$ cat src/rtl/pi_action_servo.sv
// PI loop filter: signed phase error in, clamped signed ACTION word out (fixed latency 2).
// Integrator is clamped (anti-windup); state reports IDLE / TRACK / RAILED.
module pi_action_servo #(
  parameter int ERR_W    = 16,
  parameter int ACT_W    = 32,
  parameter int KP_SHIFT = 8,
  parameter int KI_SHIFT = 2,
  parameter int ACT_MAX  = 2**30-1
) (
  input  logic                    clk,
  input  logic                    rst,
  input  logic                    en,
  input  logic                    clear,
  input  logic                    err_valid,
  input  logic signed [ERR_W-1:0] err,
  output logic                    action_valid,
  output logic signed [ACT_W-1:0] action,
  output logic                    railed,
  output logic [1:0]              state
);
  // Two guard bits so P + I never wraps before clamping.
  localparam int IW = ACT_W + 2;
  typedef logic signed [IW-1:0] acc_t;
  localparam acc_t MAXV = acc_t'(ACT_MAX);

  typedef enum logic [1:0] {IDLE = 2'd0, TRACK = 2'd1, RAILED = 2'd2} st_t;

  function automatic acc_t clamp(input acc_t v);
    if (v > MAXV)       return MAXV;
    else if (v < -MAXV) return -MAXV;
    return v;
  endfunction

  st_t        st;
  logic [1:0] vld_pipe;
  acc_t       p_r, i_acc;
  acc_t       err_x, p_term, i_next, a_sum, a_clamp;
  logic       a_rail;

  always_comb begin
    err_x   = {{(IW-ERR_W){err[ERR_W-1]}}, err};
    p_term  = err_x <<< KP_SHIFT;
    i_next  = clamp(i_acc + (err_x <<< KI_SHIFT));
    // i_acc already holds I_next of the sample sitting in stage 1.
    a_sum   = p_r + i_acc;
    a_clamp = clamp(a_sum);
    a_rail  = (a_sum != a_clamp);
  end

  always_ff @(posedge clk or posedge rst) begin
    if (rst) begin
      st       <= IDLE;
      vld_pipe <= '0;
      p_r      <= '0;
      i_acc    <= '0;
      action   <= '0;
      railed   <= 1'b0;
    end else if (!en || clear) begin
      // Flush and zero; clear keeps the loop in TRACK, en=0 parks it.
      st       <= en ? TRACK : IDLE;
      vld_pipe <= '0;
      p_r      <= '0;
      i_acc    <= '0;
      action   <= '0;
      railed   <= 1'b0;
    end else begin
      vld_pipe <= {vld_pipe[0], err_valid};
      if (err_valid) begin
        p_r   <= p_term;
        i_acc <= i_next;
      end
      if (vld_pipe[0]) begin
        action <= ACT_W'(a_clamp);
        railed <= a_rail;
        st     <= a_rail ? RAILED : TRACK;
      end else if (st == IDLE) begin
        st <= TRACK;
      end
    end
  end

  assign action_valid = vld_pipe[1];
  assign state        = st;
endmodule
$ cat config.mk
export PLATFORM = asap7
export DESIGN_NAME = pi_action_servo
export DESIGN_NICKNAME = d
export VERILOG_FILES = /design/src/rtl/pi_action_servo.sv
export SDC_FILE = /design/constraint.sdc
export NUM_CORES = 1
export LEC_CHECK = 0
export ABC_CLOCK_PERIOD_IN_PS = 701
export CAP_MARGIN = 20
export CORE_UTILIZATION = 60
export CORNER = BC
export CTS_CLUSTER_DIAMETER = 40
export DETAILED_ROUTE_END_ITERATION = 8
export DONT_BUFFER_PORTS = 1
export PLACE_DENSITY = 0.78
export SETUP_SLACK_MARGIN = 15.0
export SLEW_MARGIN = 20
export SYNTH_ARGS = -nofsm -noshare
export SYNTH_HDL_FRONTEND = slang
export SYNTH_SLANG_ARGS = --single-unit
$ cat constraint.sdc
# times in ps, capacitances in fF
create_clock -name clk -period 701 [get_ports clk]
set_input_delay 140.2 -clock clk [delete_from_list [all_inputs] [get_ports clk]]
set_output_delay 140.2 -clock clk [all_outputs]
set_load 10 [all_outputs]
======== Yosys cells after proc, flatten, opt, wreduce, memory -nomap -nowiden ========
Index checks and enable logic that the tools add are counted.
Widths: inputs -> output; s select.
word-level totals
  register bits after elaboration ......... 105
  bits of input ports ..................... 21
  output and inout port bits .............. 36
operators by class
  $add $sub $neg .......................... 2
  magnitude comparators ................... 4
  equality and inequality tests ........... 1
  mux-type cells .......................... 24
  reductions and logical operators ........ 6
operators with widths
  cell                  count
  $mux 34               10
  $gt 34x31->1 const B  2
  $lt 34x31->1 const B  2
  $mux 32               2
  $add 34x18->34        1
  $add 34x34->34        1
  $ne 34x34->1          1
  $mux 2                5
  $mux 1                7
  $reduce_bool 2->1     2
  $reduce_bool 3->1     1
  $logic_not 2->1       1
  $logic_not 1->1       1
  $logic_or 1x1->1      1

======== Depth between registers and ports, before layout ========
Gate-level depths: netlist (run 1).
  depth after elaboration ................. 9
  mapped depth ............................ 17
  depth with buffers taken out ............ 14

======== Least setup slack after synthesis (run 1) ========
No wires, ideal clock.
  path type ............................... input-to-reg
  from .................................... input port err[0]
  to ...................................... register i_acc[25]
  library setup time ...................... 15.2 ps
  arrival time ............................ 441.9 ps
  path slack .............................. 244.0 ps
  stages .................................. 16
  path buffers ............................ 3
  cells stage by stage .................... BUFx3 -> NAND2x1 -> FAx1 -> MAJx2 -> MAJx2 -> AO21x1 -> AOI211x1 -> OA31x2 -> XNOR2x2 -> AND2x2 -> AO31x2 -> OA211x2 -> BUFx6f -> BUFx12f -> OA21x2 -> AOI21x1
between the ends
  word-level cells in the longest chain between the ends .. 7
  elaborated cells between the ends (all ways) .. 9
  classes of those cells .................. add/sub (1); order compare (2); mux (6)
ends and longest elaborated chain
  what                  RTL line  source
  from (decl)           15        input logic signed [ERR_W-1:0] err,
  $add 34x18->34 (*)    43        i_next = clamp(i_acc + (err_x <<< KI_SHIFT));
  $lt 34x31->1          30        else if (v < -MAXV) return -MAXV;
  $mux 1                30
  $mux 1                29        if (v > MAXV) return MAXV;
  $mux 34 (*)           31        return v;
  $mux 34 (*)           68        if (err_valid) begin
  $mux 34 (*)           58        end else if (!en || clear) begin
  to (signal assigned)  70        i_acc <= i_next;
  to (decl)             36        acc_t p_r, i_acc;
Mark *: on every way between the ends. The rest lies on a longest branch, timed or not. The select of a mux whose other input is x is not followed.
A chain may end at the register's enable or synchronous reset.

======== Worst setup path in the final report (run 1) ========
  from .................................... input port err[15]
  to ...................................... register i_acc[14]
Same word-level chain as after synthesis.

==> impl_metrics.env, run 1 <==
export IMPL_firstDrtPassIters=4
export IMPL_max_slew_margin_pct=27.9
export IMPL_rsz0062_at_grt="false"
export IMPL_worst_hold_slack_ps=38.4
export IMPL_finish_utilization_pct=62.5
export IMPL_wl_per_cell_um=2.31
export IMPL_via_per_inst=8.18
export IMPL_startpoint="err[15]"
export IMPL_stdcell_count=1065
export IMPL_yosysWarnings=1
export IMPL_setup_viol=0
export IMPL_critPathMaxFanout=45
export IMPL_core_area_sq_um=199
export IMPL_critPathRequiredTime_ps=744
export IMPL_grt_max_degree=54
export IMPL_cts_resized_gates=0
export IMPL_pre_cts_ws_ps=188
export IMPL_routed_wl_m4_um=303
export IMPL_dieArea_sq_um=264
export IMPL_cts_buffers=9
export IMPL_finalSetupTns_ps=0
export IMPL_ff_latch_area_sq_um=31.5
export IMPL_leakage_nw=71.9
export IMPL_worst_setup_path_end_kind="flop"
export IMPL_synthFlopType="DFFASRHQNx1"
export IMPL_wl_m3_um=1190
export IMPL_max_freq_mhz=2090
export IMPL_cts_root_buf="BUFx4"
export IMPL_worstReg2RegStart="i_acc[24]"
export IMPL_grt_pass1_wl_um=3880
export IMPL_num_rows=52
export IMPL_place_congestion=0.583
export IMPL_area_growth_pct=2.35
export IMPL_die_h_um=16.2
export IMPL_postSynthAreaPerCell_sq_um=0.131
export IMPL_cp_data_arrival_time_ps=522
export IMPL_htreeDepth=3
export IMPL_fillers=1094
export IMPL_holdCritPathClass="reg2reg"
export IMPL_dp_cells=1049
export IMPL_async_flop_share_pct=100
export IMPL_yosysTopAreaCellShare_pct=25.8
export IMPL_multi_input_area_sq_um=80.3
export IMPL_final_layout_size_suffix_gt1_share_pct=35.3
export IMPL_ys_types=53
export IMPL_drt_initial_drc_count=275
export IMPL_n_antenna_cell=0
export IMPL_slew_violations=0
export IMPL_antenna_left=0
export IMPL_power_density_mw_per_mm2=5270
export IMPL_start_util_pct=61.1
export IMPL_cts_setup_buffers=0
export IMPL_tritoncts="done"
export IMPL_clock_latency_ps=50
export IMPL_clkTransAtPathRegs_ps=20
export IMPL_seq_area_frac_synth_pct=25.8
export IMPL_yosys_top_cells_count="INVx1, DFFASRHQNx1, OA21x2"
export IMPL_ios=57
export IMPL_ir_drop_mv=1.26
export IMPL_final_cell_area_sq_um=125
export IMPL_hp_start="action[27]"
export IMPL_die_w_um=16.2
export IMPL_drcViolationCount=0
export IMPL_finalCriticalPeriod_ps=479
export IMPL_grt_pass1_vias=7616
export IMPL_yosysMostFrequentCell="INVx1"
export IMPL_grt_overflow=0
export IMPL_cts_buffer_depth=2
export IMPL_fin_nets=979
export IMPL_fin_crit_sh_pct=68.3
export IMPL_totalPowerFinal_mw=0.657
export IMPL_ys_seq_elements=83
export IMPL_grt_usage_pct=11.3
export IMPL_startpoint_type="input port"
export IMPL_netlist_area_sq_um=122
export IMPL_placed_area_sq_um=123
export IMPL_status="complete, no violations"
export IMPL_synth_area_leaders="DFFASRHQNx1, XNOR2x2, OA21x2"
export IMPL_clock_skew_ps=4.39
export IMPL_critical_path_class="in2reg"
export IMPL_wl_m2_um=917
export IMPL_num_vias=8713
export IMPL_cap_viol_max_count=0
export IMPL_hpwlAfterDp_um=1940
export IMPL_final_hold_viol_count=0
export IMPL_postLayoutSetupSlackWorst_ps=222
export IMPL_routed_wl_um=2460
export IMPL_cts_sinks=83
export IMPL_synth_top_area_cell="DFFASRHQNx1"
export IMPL_numPortBuffers=0
export IMPL_worst_pin_slew_ps=231
export IMPL_syn_instance_count=927
export IMPL_cts_hold_buf=0
==> state kept, by name, indices dropped and copies added, names as in the netlist <==
signal    flops
p_r          16
i_acc        31
action       31
railed        1
state         2
vld_pipe      2
==> critical path: stages <==
cell	delay [ps]
INVx1	64
OA22x2	32
AOI221x1	24
OR5x1	38
OA211x2	28
XNOR2x1	11
AND5x1	29
AND5x1	32
OA211x2	50
NOR2x2	24
AO221x1	30
==> final cells by class <==
| type | count | share of cell area [%] |
|---|---|---|
| clock inverters | 5 | 0.409 |
| multi-input cells | 683 | 64.4 |
| inverters | 94 | 3.38 |
| clock buffers | 11 | 1.06 |
| repair buffers | 2 | 0.140 |
| well taps | 104 | 2.43 |
| tie cells | 83 | 2.91 |
| flip-flops and latches | 83 | 25.2 |
==> cells by family after synthesis <==
| kind of cell | count (synthesis) | synth area share [%] |
|---|---|---|
| flops | 83 | 25.8 |
| buf+inv | 160 | 8.20 |
| other cells | 1 | 0.0359 |
| fa+ha+maj | 19 | 2.17 |
| simple gates | 276 | 21.6 |
| xor+xnor | 96 | 12.8 |
| compound gates | 292 | 29.4 |
==> path summary, 6_finish.rpt <==
kind / end / slack [ps] / cells past startpoint
max: i_acc[14] / 222 / 11
min: action[27] / 38 / 1
max reg2reg: i_acc[16] / 253 / 12
min reg2reg: action[27] / 38 / 1
max in group asynchronous: i_acc[27] / 510 / 2
min in group asynchronous: action[10] / 94 / 1
==> metal layers <==
layer | up-vias | share of wire (%) | GRT usage (%)
M7 | - | 0 | 0
M6 | 0 | 0 | 0
M5 | 0 | 2.2 | 2.09
M4 | 47 | 12 | 1.90
M3 | 584 | 48 | 22.2
M2 | 4837 | 37 | 28.6
M1 | 3245 | - | -
==> cell usage in the layout, fill, tap and decap left out, types with 3 or more instances in the layout <==
| master | count |
|---|---|
| XNOR2x1 | 9 |
| OR3x1 | 21 |
| XNOR2x2 | 54 |
| AND5x1 | 12 |
| AO31x2 | 5 |
| OR2x2 | 31 |
| AO21x1 | 41 |
| OA22x2 | 8 |
| DFFASRHQNx1 | 83 |
| AO32x1 | 18 |
| AO211x2 | 4 |
| OR5x1 | 5 |
| AND3x1 | 38 |
| AND2x2 | 48 |
| OA31x2 | 5 |
| AND4x1 | 12 |
| XOR2x2 | 32 |
| AO22x1 | 6 |
| AOI21x1 | 22 |
| NOR2x1 | 27 |
| BUFx4 | 9 |
| NAND2x1 | 53 |
| OAI22x1 | 26 |
| OA21x2 | 60 |
| TIEHIx1 | 83 |
| AO221x1 | 19 |
| OR4x1 | 10 |
| INVx1 | 87 |
| OA211x2 | 37 |
| AND2x4 | 3 |
| NOR3x1 | 5 |
| OAI21x1 | 29 |
| INVx5 | 5 |
| INVx2 | 7 |
| NAND3x1 | 6 |
| AOI22x1 | 3 |
| MAJx2 | 17 |
==> where the power goes <==
group	switching, mW	leakage [nW]	internal (mW)
Sequential	0.0424	8.54	0.128
Clock	0.0689	1.47	0.0526
Combinational	0.175	61.9	0.190
(Power assumes the default switching activity.)
==> run 2, diff against run 1 <==
- ABC_AREA: unset -> 1
- ABC_CLOCK_PERIOD_IN_PS: 701 -> 400
- CORE_UTILIZATION: 60 -> 59
- PLACE_DENSITY: 0.78 -> 0.8
- clock period: 701 -> 400 ps (I/O delays scaled with it)
==> run 2 against run 1 <==
Against the previous run:
- combinational power rose by 25%
- largest cell class unchanged
- sequential share of layout area down 1.3 points
- global-route usage fell by 1.0 points
- clock skew fell by 0.16 ps
- clock power is 49% higher
- die area is 5.0% higher
- area after synthesis up 4.0%
- setup slack worse by 190 ps
- synthesized cell count rose by 14%
- critical endpoint is now action[28]
- total power increased by 33%
==> impl_metrics.env, run 2 <==
export IMPL_cts_setup_buffers=0
export IMPL_yosysMostFrequentCell="INVx1"
export IMPL_numPortBuffers=0
export IMPL_ios=57
export IMPL_finalCriticalPeriod_ps=364
export IMPL_status="complete, no violations"
export IMPL_slowest_stage="DFFASRHQNx1"
export IMPL_leakage_nw=75.9
export IMPL_final_cell_mix="INVx1, NAND2x1, NOR2x1"
export IMPL_grt_pass1_wl_um=3760
export IMPL_hpwlAfterDp_um=1970
export IMPL_postSynthAreaPerCell_sq_um=0.119
export IMPL_ir_drop_mv=2.26
export IMPL_top_regs="action (31), i_acc (31), p_r (16)"
export IMPL_cap_viol_max_count=0
export IMPL_grt_usage_pct=10.2
export IMPL_wl_m2_um=884
export IMPL_drcViolationCount=0
export IMPL_crit_top_cell="OAI21x1"
export IMPL_htreeDepth=3
export IMPL_cp_data_arrival_time_ps=398
export IMPL_power_internal_mw=0.460
export IMPL_drt_initial_drc_count=132
export IMPL_startpoint_type="flop"
export IMPL_wl_per_cell_um=1.86
export IMPL_slew_violations=0
export IMPL_power_frac_comb_pct=52.3
export IMPL_final_hold_viol_count=0
export IMPL_critical_path_class="reg2reg"
export IMPL_via_per_inst=6.81
export IMPL_max_freq_mhz=2740
export IMPL_clkTransAtPathRegs_ps=21
export IMPL_final_layout_size_suffix_gt1_share_pct=19.1
export IMPL_cts_buffers=9
export IMPL_ys_types=40
export IMPL_worst_setup_path_end_kind="flop"
export IMPL_ys_seq_elements=83
export IMPL_rsz0062_at_grt="false"
export IMPL_tritoncts="done"
export IMPL_area_growth_pct=3.74
export IMPL_place_congestion=0.578
export IMPL_n_antenna_cell=0
export IMPL_power_density_mw_per_mm2=6660
export IMPL_dp_cells=1218
export IMPL_p_seq_share_pct=27.1
export IMPL_core_area_sq_um=209
export IMPL_clock_latency_ps=49
export IMPL_syn_instance_count=1061
export IMPL_fin_nets=1146
export IMPL_setup_viol=0
export IMPL_worstPathCellList="XOR2x2 -> NAND2x1 -> OAI21x1 -> INVx1 -> AOI21x1 -> OAI21x1 -> AND2x2 -> OAI21x1 -> XOR2x1 -> NOR2x1 -> NAND2x1 -> OAI21x1 -> NAND2x2 -> NAND2x2 -> BUFx3 -> OAI21x1"
export IMPL_netlist_area_sq_um=127
export IMPL_die_h_um=16.6
export IMPL_critPathMaxFanout=10
export IMPL_stdcell_count=1234
export IMPL_grt_pass1_vias=7730
export IMPL_holdCritPathClass="in2reg"
export IMPL_cts_buffer_depth=2
export IMPL_antenna_left=0
export IMPL_seq_area_frac_synth_pct=24.9
export IMPL_firstDrtPassIters=4
export IMPL_yosysWarnings=1
export IMPL_worst_pin_slew_ps=154
export IMPL_async_flop_share_pct=100
export IMPL_finalSetupTns_ps=0
export IMPL_switchingPower_mw=0.414
export IMPL_num_rows=53
export IMPL_synth_area_leaders="DFFASRHQNx1, OAI21x1, NAND2x1"
export IMPL_start_util_pct=60.7
export IMPL_num_vias=8407
export IMPL_synth_top_area_cell="DFFASRHQNx1"
export IMPL_swShare_pct=47.4
export IMPL_routed_wl_m4_um=243
export IMPL_cts_resized_gates=0
export IMPL_max_slew_margin_pct=51.9
export IMPL_cts_hold_buf=0
export IMPL_grt_overflow=0
export IMPL_grt_max_degree=48
export IMPL_pwr_share_clk_pct=20.6
export IMPL_yosysTopAreaCellShare_pct=24.9
export IMPL_fin_crit_sh_pct=91.1
export IMPL_critPathRequiredTime_ps=434
export IMPL_routed_wl_um=2300
export IMPL_critPathTopFamily="simple AND/OR/NAND/NOR gates"
export IMPL_critPathBufInv=2
export IMPL_clock_skew_ps=4.23
export IMPL_synthFlopType="DFFASRHQNx1"
export IMPL_yosys_top_cells_count="INVx1, NAND2x1, NOR2x1"
export IMPL_cts_sinks=83
export IMPL_wl_m3_um=1110
export IMPL_layout_commonest_cell="INVx1"
export IMPL_cts_root_buf="BUFx4"
export IMPL_dieArea_sq_um=277
export IMPL_die_w_um=16.6
export IMPL_max_stage_delay_ps=69
export IMPL_fillers=1152
## run 2: cell types whose count changed after synthesis, sizes merged, moves of 25 or more
cell | previous run | this run
AOI21 | 22 | 85
XOR2 | 33 | 67
OA21 | 60 | 21
NOR2 | 29 | 116
INV | 94 | 189
XNOR2 | 63 | 26
NAND2 | 53 | 141
OAI21 | 29 | 104
OAI22 | 26 | 1
OA211 | 37 | 1
## run 2: power groups by stage
stage	Combinational (mW)	Sequential, mW	Clock, mW
3_5_place_dp	0.456	0.243	0
6_report	0.457	0.237	0.180
2_1_floorplan	0.445	0.228	0
5_1_grt	0.478	0.238	0.188
3_3_place_gp	0.454	0.242	0
4_1_cts	0.457	0.237	0.181
## run 2: worst reg2reg max path, stage delays in order, from the launching register on
cell	delay, ps
DFFASRHQNx1	69
XOR2x2	40
NAND2x1	11
OAI21x1	13
INVx1	17
AOI21x1	15
OAI21x1	13
AND2x2	21
OAI21x1	14
XOR2x1	21
NOR2x1	12
NAND2x1	11
OAI21x1	11
NAND2x2	15
NAND2x2	22
BUFx3	30
OAI21x1	14
## run 2: cells by family after synthesis
group	synth area share, %
simple gates	26.1
compound gates	26.1
fa+ha+maj	0.633
buf+inv	10.4
xor+xnor	11.8
flops	24.9
other cells	0.0345
## run 2: final timing paths
kind                           start          to  slack, ps  cells past startpoint
max                        i_acc[13]  action[28]         36                     16
min                           err[4]     p_r[12]         31                      1
max reg2reg                i_acc[13]  action[28]         36                     16
min reg2reg                  p_r[21]     p_r[21]         53                      2
max in group asynchronous        rst     p_r[22]        272                      2
min in group asynchronous        rst   action[2]         50                      1
## run 2: metal layers
layer | track usage [%] | share of wire (%)
M2 | 25.3 | 38
M3 | 20.3 | 48
M4 | 1.93 | 11
M5 | 2.34 | 2.6
M6 | 0 | 0
M7 | 0 | 0
## run 2: cell type report
type | instances | area, sq um | share of cell area, %
Clock inverter | 6 | 0.496 | 0.377
Tap cell | 106 | 3.09 | 2.35
Clock buffer | 10 | 0.991 | 0.755
Timing Repair Buffer | 14 | 1.40 | 1.07
Multi-Input combinational cell | 743 | 81.9 | 62.3
Sequential cell | 83 | 31.5 | 24.0
Tie cell | 83 | 3.63 | 2.76
Inverter | 189 | 8.38 | 6.38
## run 2: through the flow
stage	utilization (%)	hold slack, ps	worst slack, ps	total power, mW	cell area (sq um)
final	63.0	31.1	35.7	0.874	131
after global routing	63.0	28.4	26.0	0.905	131
after CTS	63.0	29.6	40.4	0.875	131
after detailed placement	62.2	52.6	30.3	0.699	130
after global placement	62.2	51.8	35.2	0.696	130
after floorplan	-	50.4	53.6	0.673	130
==> run 3, diff against run 2 <==
- CORE_MARGIN: unset -> 1
- CTS_BUF_LIST: unset -> BUFx16f_ASAP7_75t_R
==> run 3 against run 2 <==
Against the previous run:
- clock power increased by 95%
- total power increased by 20%
- critical path depth unchanged
- global-route usage increased by 0.15 points
==> impl_metrics.env, run 3 (synthesized netlist as in run 2, its figures left out) <==
export IMPL_startpoint_type="flop"
export IMPL_layout_commonest_cell="INVx1"
export IMPL_final_cell_area_sq_um=133
export IMPL_die_h_um=16.6
export IMPL_holdCritPathClass="in2reg"
export IMPL_rsz0062_at_grt="false"
export IMPL_grt_usage_pct=10.4
export IMPL_clock_skew_ps=4.89
export IMPL_drcViolationCount=0
export IMPL_grt_pass1_wl_um=3810
export IMPL_dieArea_sq_um=277
export IMPL_rr_endpoint="action[28]"
export IMPL_top_regs="action (31), i_acc (31), p_r (16)"
export IMPL_worst_setup_path_end_kind="flop"
export IMPL_die_w_um=16.6
export IMPL_start_util_pct=60.7
export IMPL_routed_wl_um=2330
export IMPL_cts_hold_buf=0
export IMPL_clkTransAtPathRegs_ps=11
export IMPL_postLayoutSetupSlackWorst_ps=37.9
export IMPL_wl_m2_um=886
export IMPL_switchingPower_mw=0.439
export IMPL_clock_latency_ps=39
export IMPL_hpwlAfterDp_um=1970
export IMPL_grt_max_degree=48
export IMPL_via_per_inst=6.86
export IMPL_htreeDepth=3
export IMPL_power_frac_comb_pct=43.7
export IMPL_firstDrtPassIters=4
export IMPL_wl_per_cell_um=1.89
export IMPL_cts_setup_buffers=0
export IMPL_finish_utilization_pct=63.9
export IMPL_place_congestion=0.578
export IMPL_cts_resized_gates=0
export IMPL_core_area_sq_um=209
export IMPL_leakage_nw=78.1
export IMPL_power_internal_mw=0.609
export IMPL_area_growth_pct=5.27
export IMPL_fin_nets=1146
export IMPL_swShare_pct=41.9
export IMPL_r2r_slack_ps=38
export IMPL_cts_buffers=9
export IMPL_finalSetupTns_ps=0
export IMPL_placed_area_sq_um=130
export IMPL_routed_wl_m4_um=252
export IMPL_cts_root_buf="BUFx16f"
export IMPL_setup_viol=0
export IMPL_pre_cts_ws_ps=30.3
export IMPL_fillers=1136
export IMPL_fin_crit_sh_pct=90.5
export IMPL_num_rows=53
export IMPL_ios=57
export IMPL_tritoncts="done"
export IMPL_worstReg2RegStart="i_acc[13]"
export IMPL_hp_start="err[4]"
export IMPL_ir_drop_mv=3.82
export IMPL_finalCriticalPeriod_ps=362
export IMPL_slowest_stage="DFFASRHQNx1"
export IMPL_pwr_share_clk_pct=33.5
export IMPL_critPathTopFamily="simple AND/OR/NAND/NOR gates"
export IMPL_final_hold_viol_count=0
export IMPL_critPathRequiredTime_ps=422
export IMPL_critical_path_class="reg2reg"
export IMPL_max_slew_margin_pct=51.9
export IMPL_final_cell_mix="INVx1, NAND2x1, NOR2x1"
export IMPL_r2r_cells=16
export IMPL_p_seq_share_pct=22.8
export IMPL_status="complete, no violations"
export IMPL_worst_pin_slew_ps=154
export IMPL_antenna_left=0
export IMPL_critPathBufInv=2
export IMPL_wl_m3_um=1130
export IMPL_critPathMaxFanout=10
export IMPL_n_antenna_cell=0
export IMPL_slew_violations=0
export IMPL_cap_viol_max_count=0
export IMPL_final_layout_size_suffix_gt1_share_pct=19.0
export IMPL_grt_overflow=0
export IMPL_worstPathCellList="XOR2x2 -> NAND2x1 -> OAI21x1 -> INVx1 -> AOI21x1 -> OAI21x1 -> AND2x2 -> OAI21x1 -> XOR2x1 -> NOR2x1 -> NAND2x1 -> OAI21x1 -> NAND2x2 -> NAND2x2 -> BUFx3 -> OAI21x1"
export IMPL_numPortBuffers=0
export IMPL_max_stage_delay_ps=66
export IMPL_cp_data_arrival_time_ps=384
export IMPL_crit_top_cell="OAI21x1"
export IMPL_num_vias=8466
export IMPL_power_density_mw_per_mm2=7860
export IMPL_worstHoldPathCells=1
export IMPL_grt_pass1_vias=7800
export IMPL_max_freq_mhz=2760
export IMPL_cts_buffer_depth=2
export IMPL_drt_initial_drc_count=146
export IMPL_totalPowerFinal_mw=1.05
export IMPL_cts_sinks=83
export IMPL_worstHoldEndpoint="p_r[12]"
run 3: worst max-delay path by stage:
| stage | startpoint | depth (start not counted) | to |
|---|---|---|---|
| 2_1_floorplan | err[15] | 18 | i_acc[0] |
| 3_3_place_gp | err[15] | 16 | i_acc[28] |
| 3_5_place_dp | err[0] | 16 | i_acc[2] |
| 4_1_cts | i_acc[13] | 16 | action[21] |
| 5_1_grt | i_acc[13] | 16 | action[28] |
| 6_report | i_acc[13] | 16 | action[28] |
run 3: through the flow:
| step | hold WS, ps | cells |
|---|---|---|
| 2_1_floorplan | 50.4 | 1143 |
| 5_1_grt | 41.4 | 1234 |
| 3_3_place_gp | 51.8 | 1218 |
| 6_report | 43.1 | 1234 |
| 4_1_cts | 40.2 | 1234 |
| 3_5_place_dp | 52.6 | 1218 |
run 3: layout make-up:
class                      count  area [sq um]  area share [%]
clock buffer                   9          2.89            2.17
multi-input combinational    743          81.9            61.4
inverter                     189          8.38            6.29
tie                           83          3.63            2.72
tap                          106          3.09            2.32
clock inverter                 7         0.539           0.405
sequential                    83          31.5            23.6
timing repair buffer          14          1.40            1.05
run 3: layer usage:
| metal | global-route usage, % | vias to the layer above | share of wire, % |
|---|---|---|---|
| M1 | - | 3361 | - |
| M2 | 25.4 | 4621 | 38 |
| M3 | 20.7 | 446 | 49 |
| M4 | 2.12 | 38 | 11 |
| M5 | 2.25 | 0 | 2.5 |
| M6 | 0 | 0 | 0 |
| M7 | 0 | - | 0 |
run 3: power by group through the flow:
stage | Sequential [mW] | Combinational (mW) | Clock, mW
floorplan | 0.228 | 0.445 | 0
global placement | 0.242 | 0.454 | 0
detailed placement | 0.243 | 0.456 | 0
CTS | 0.239 | 0.458 | 0.353
global route | 0.241 | 0.478 | 0.361
finish | 0.239 | 0.458 | 0.351
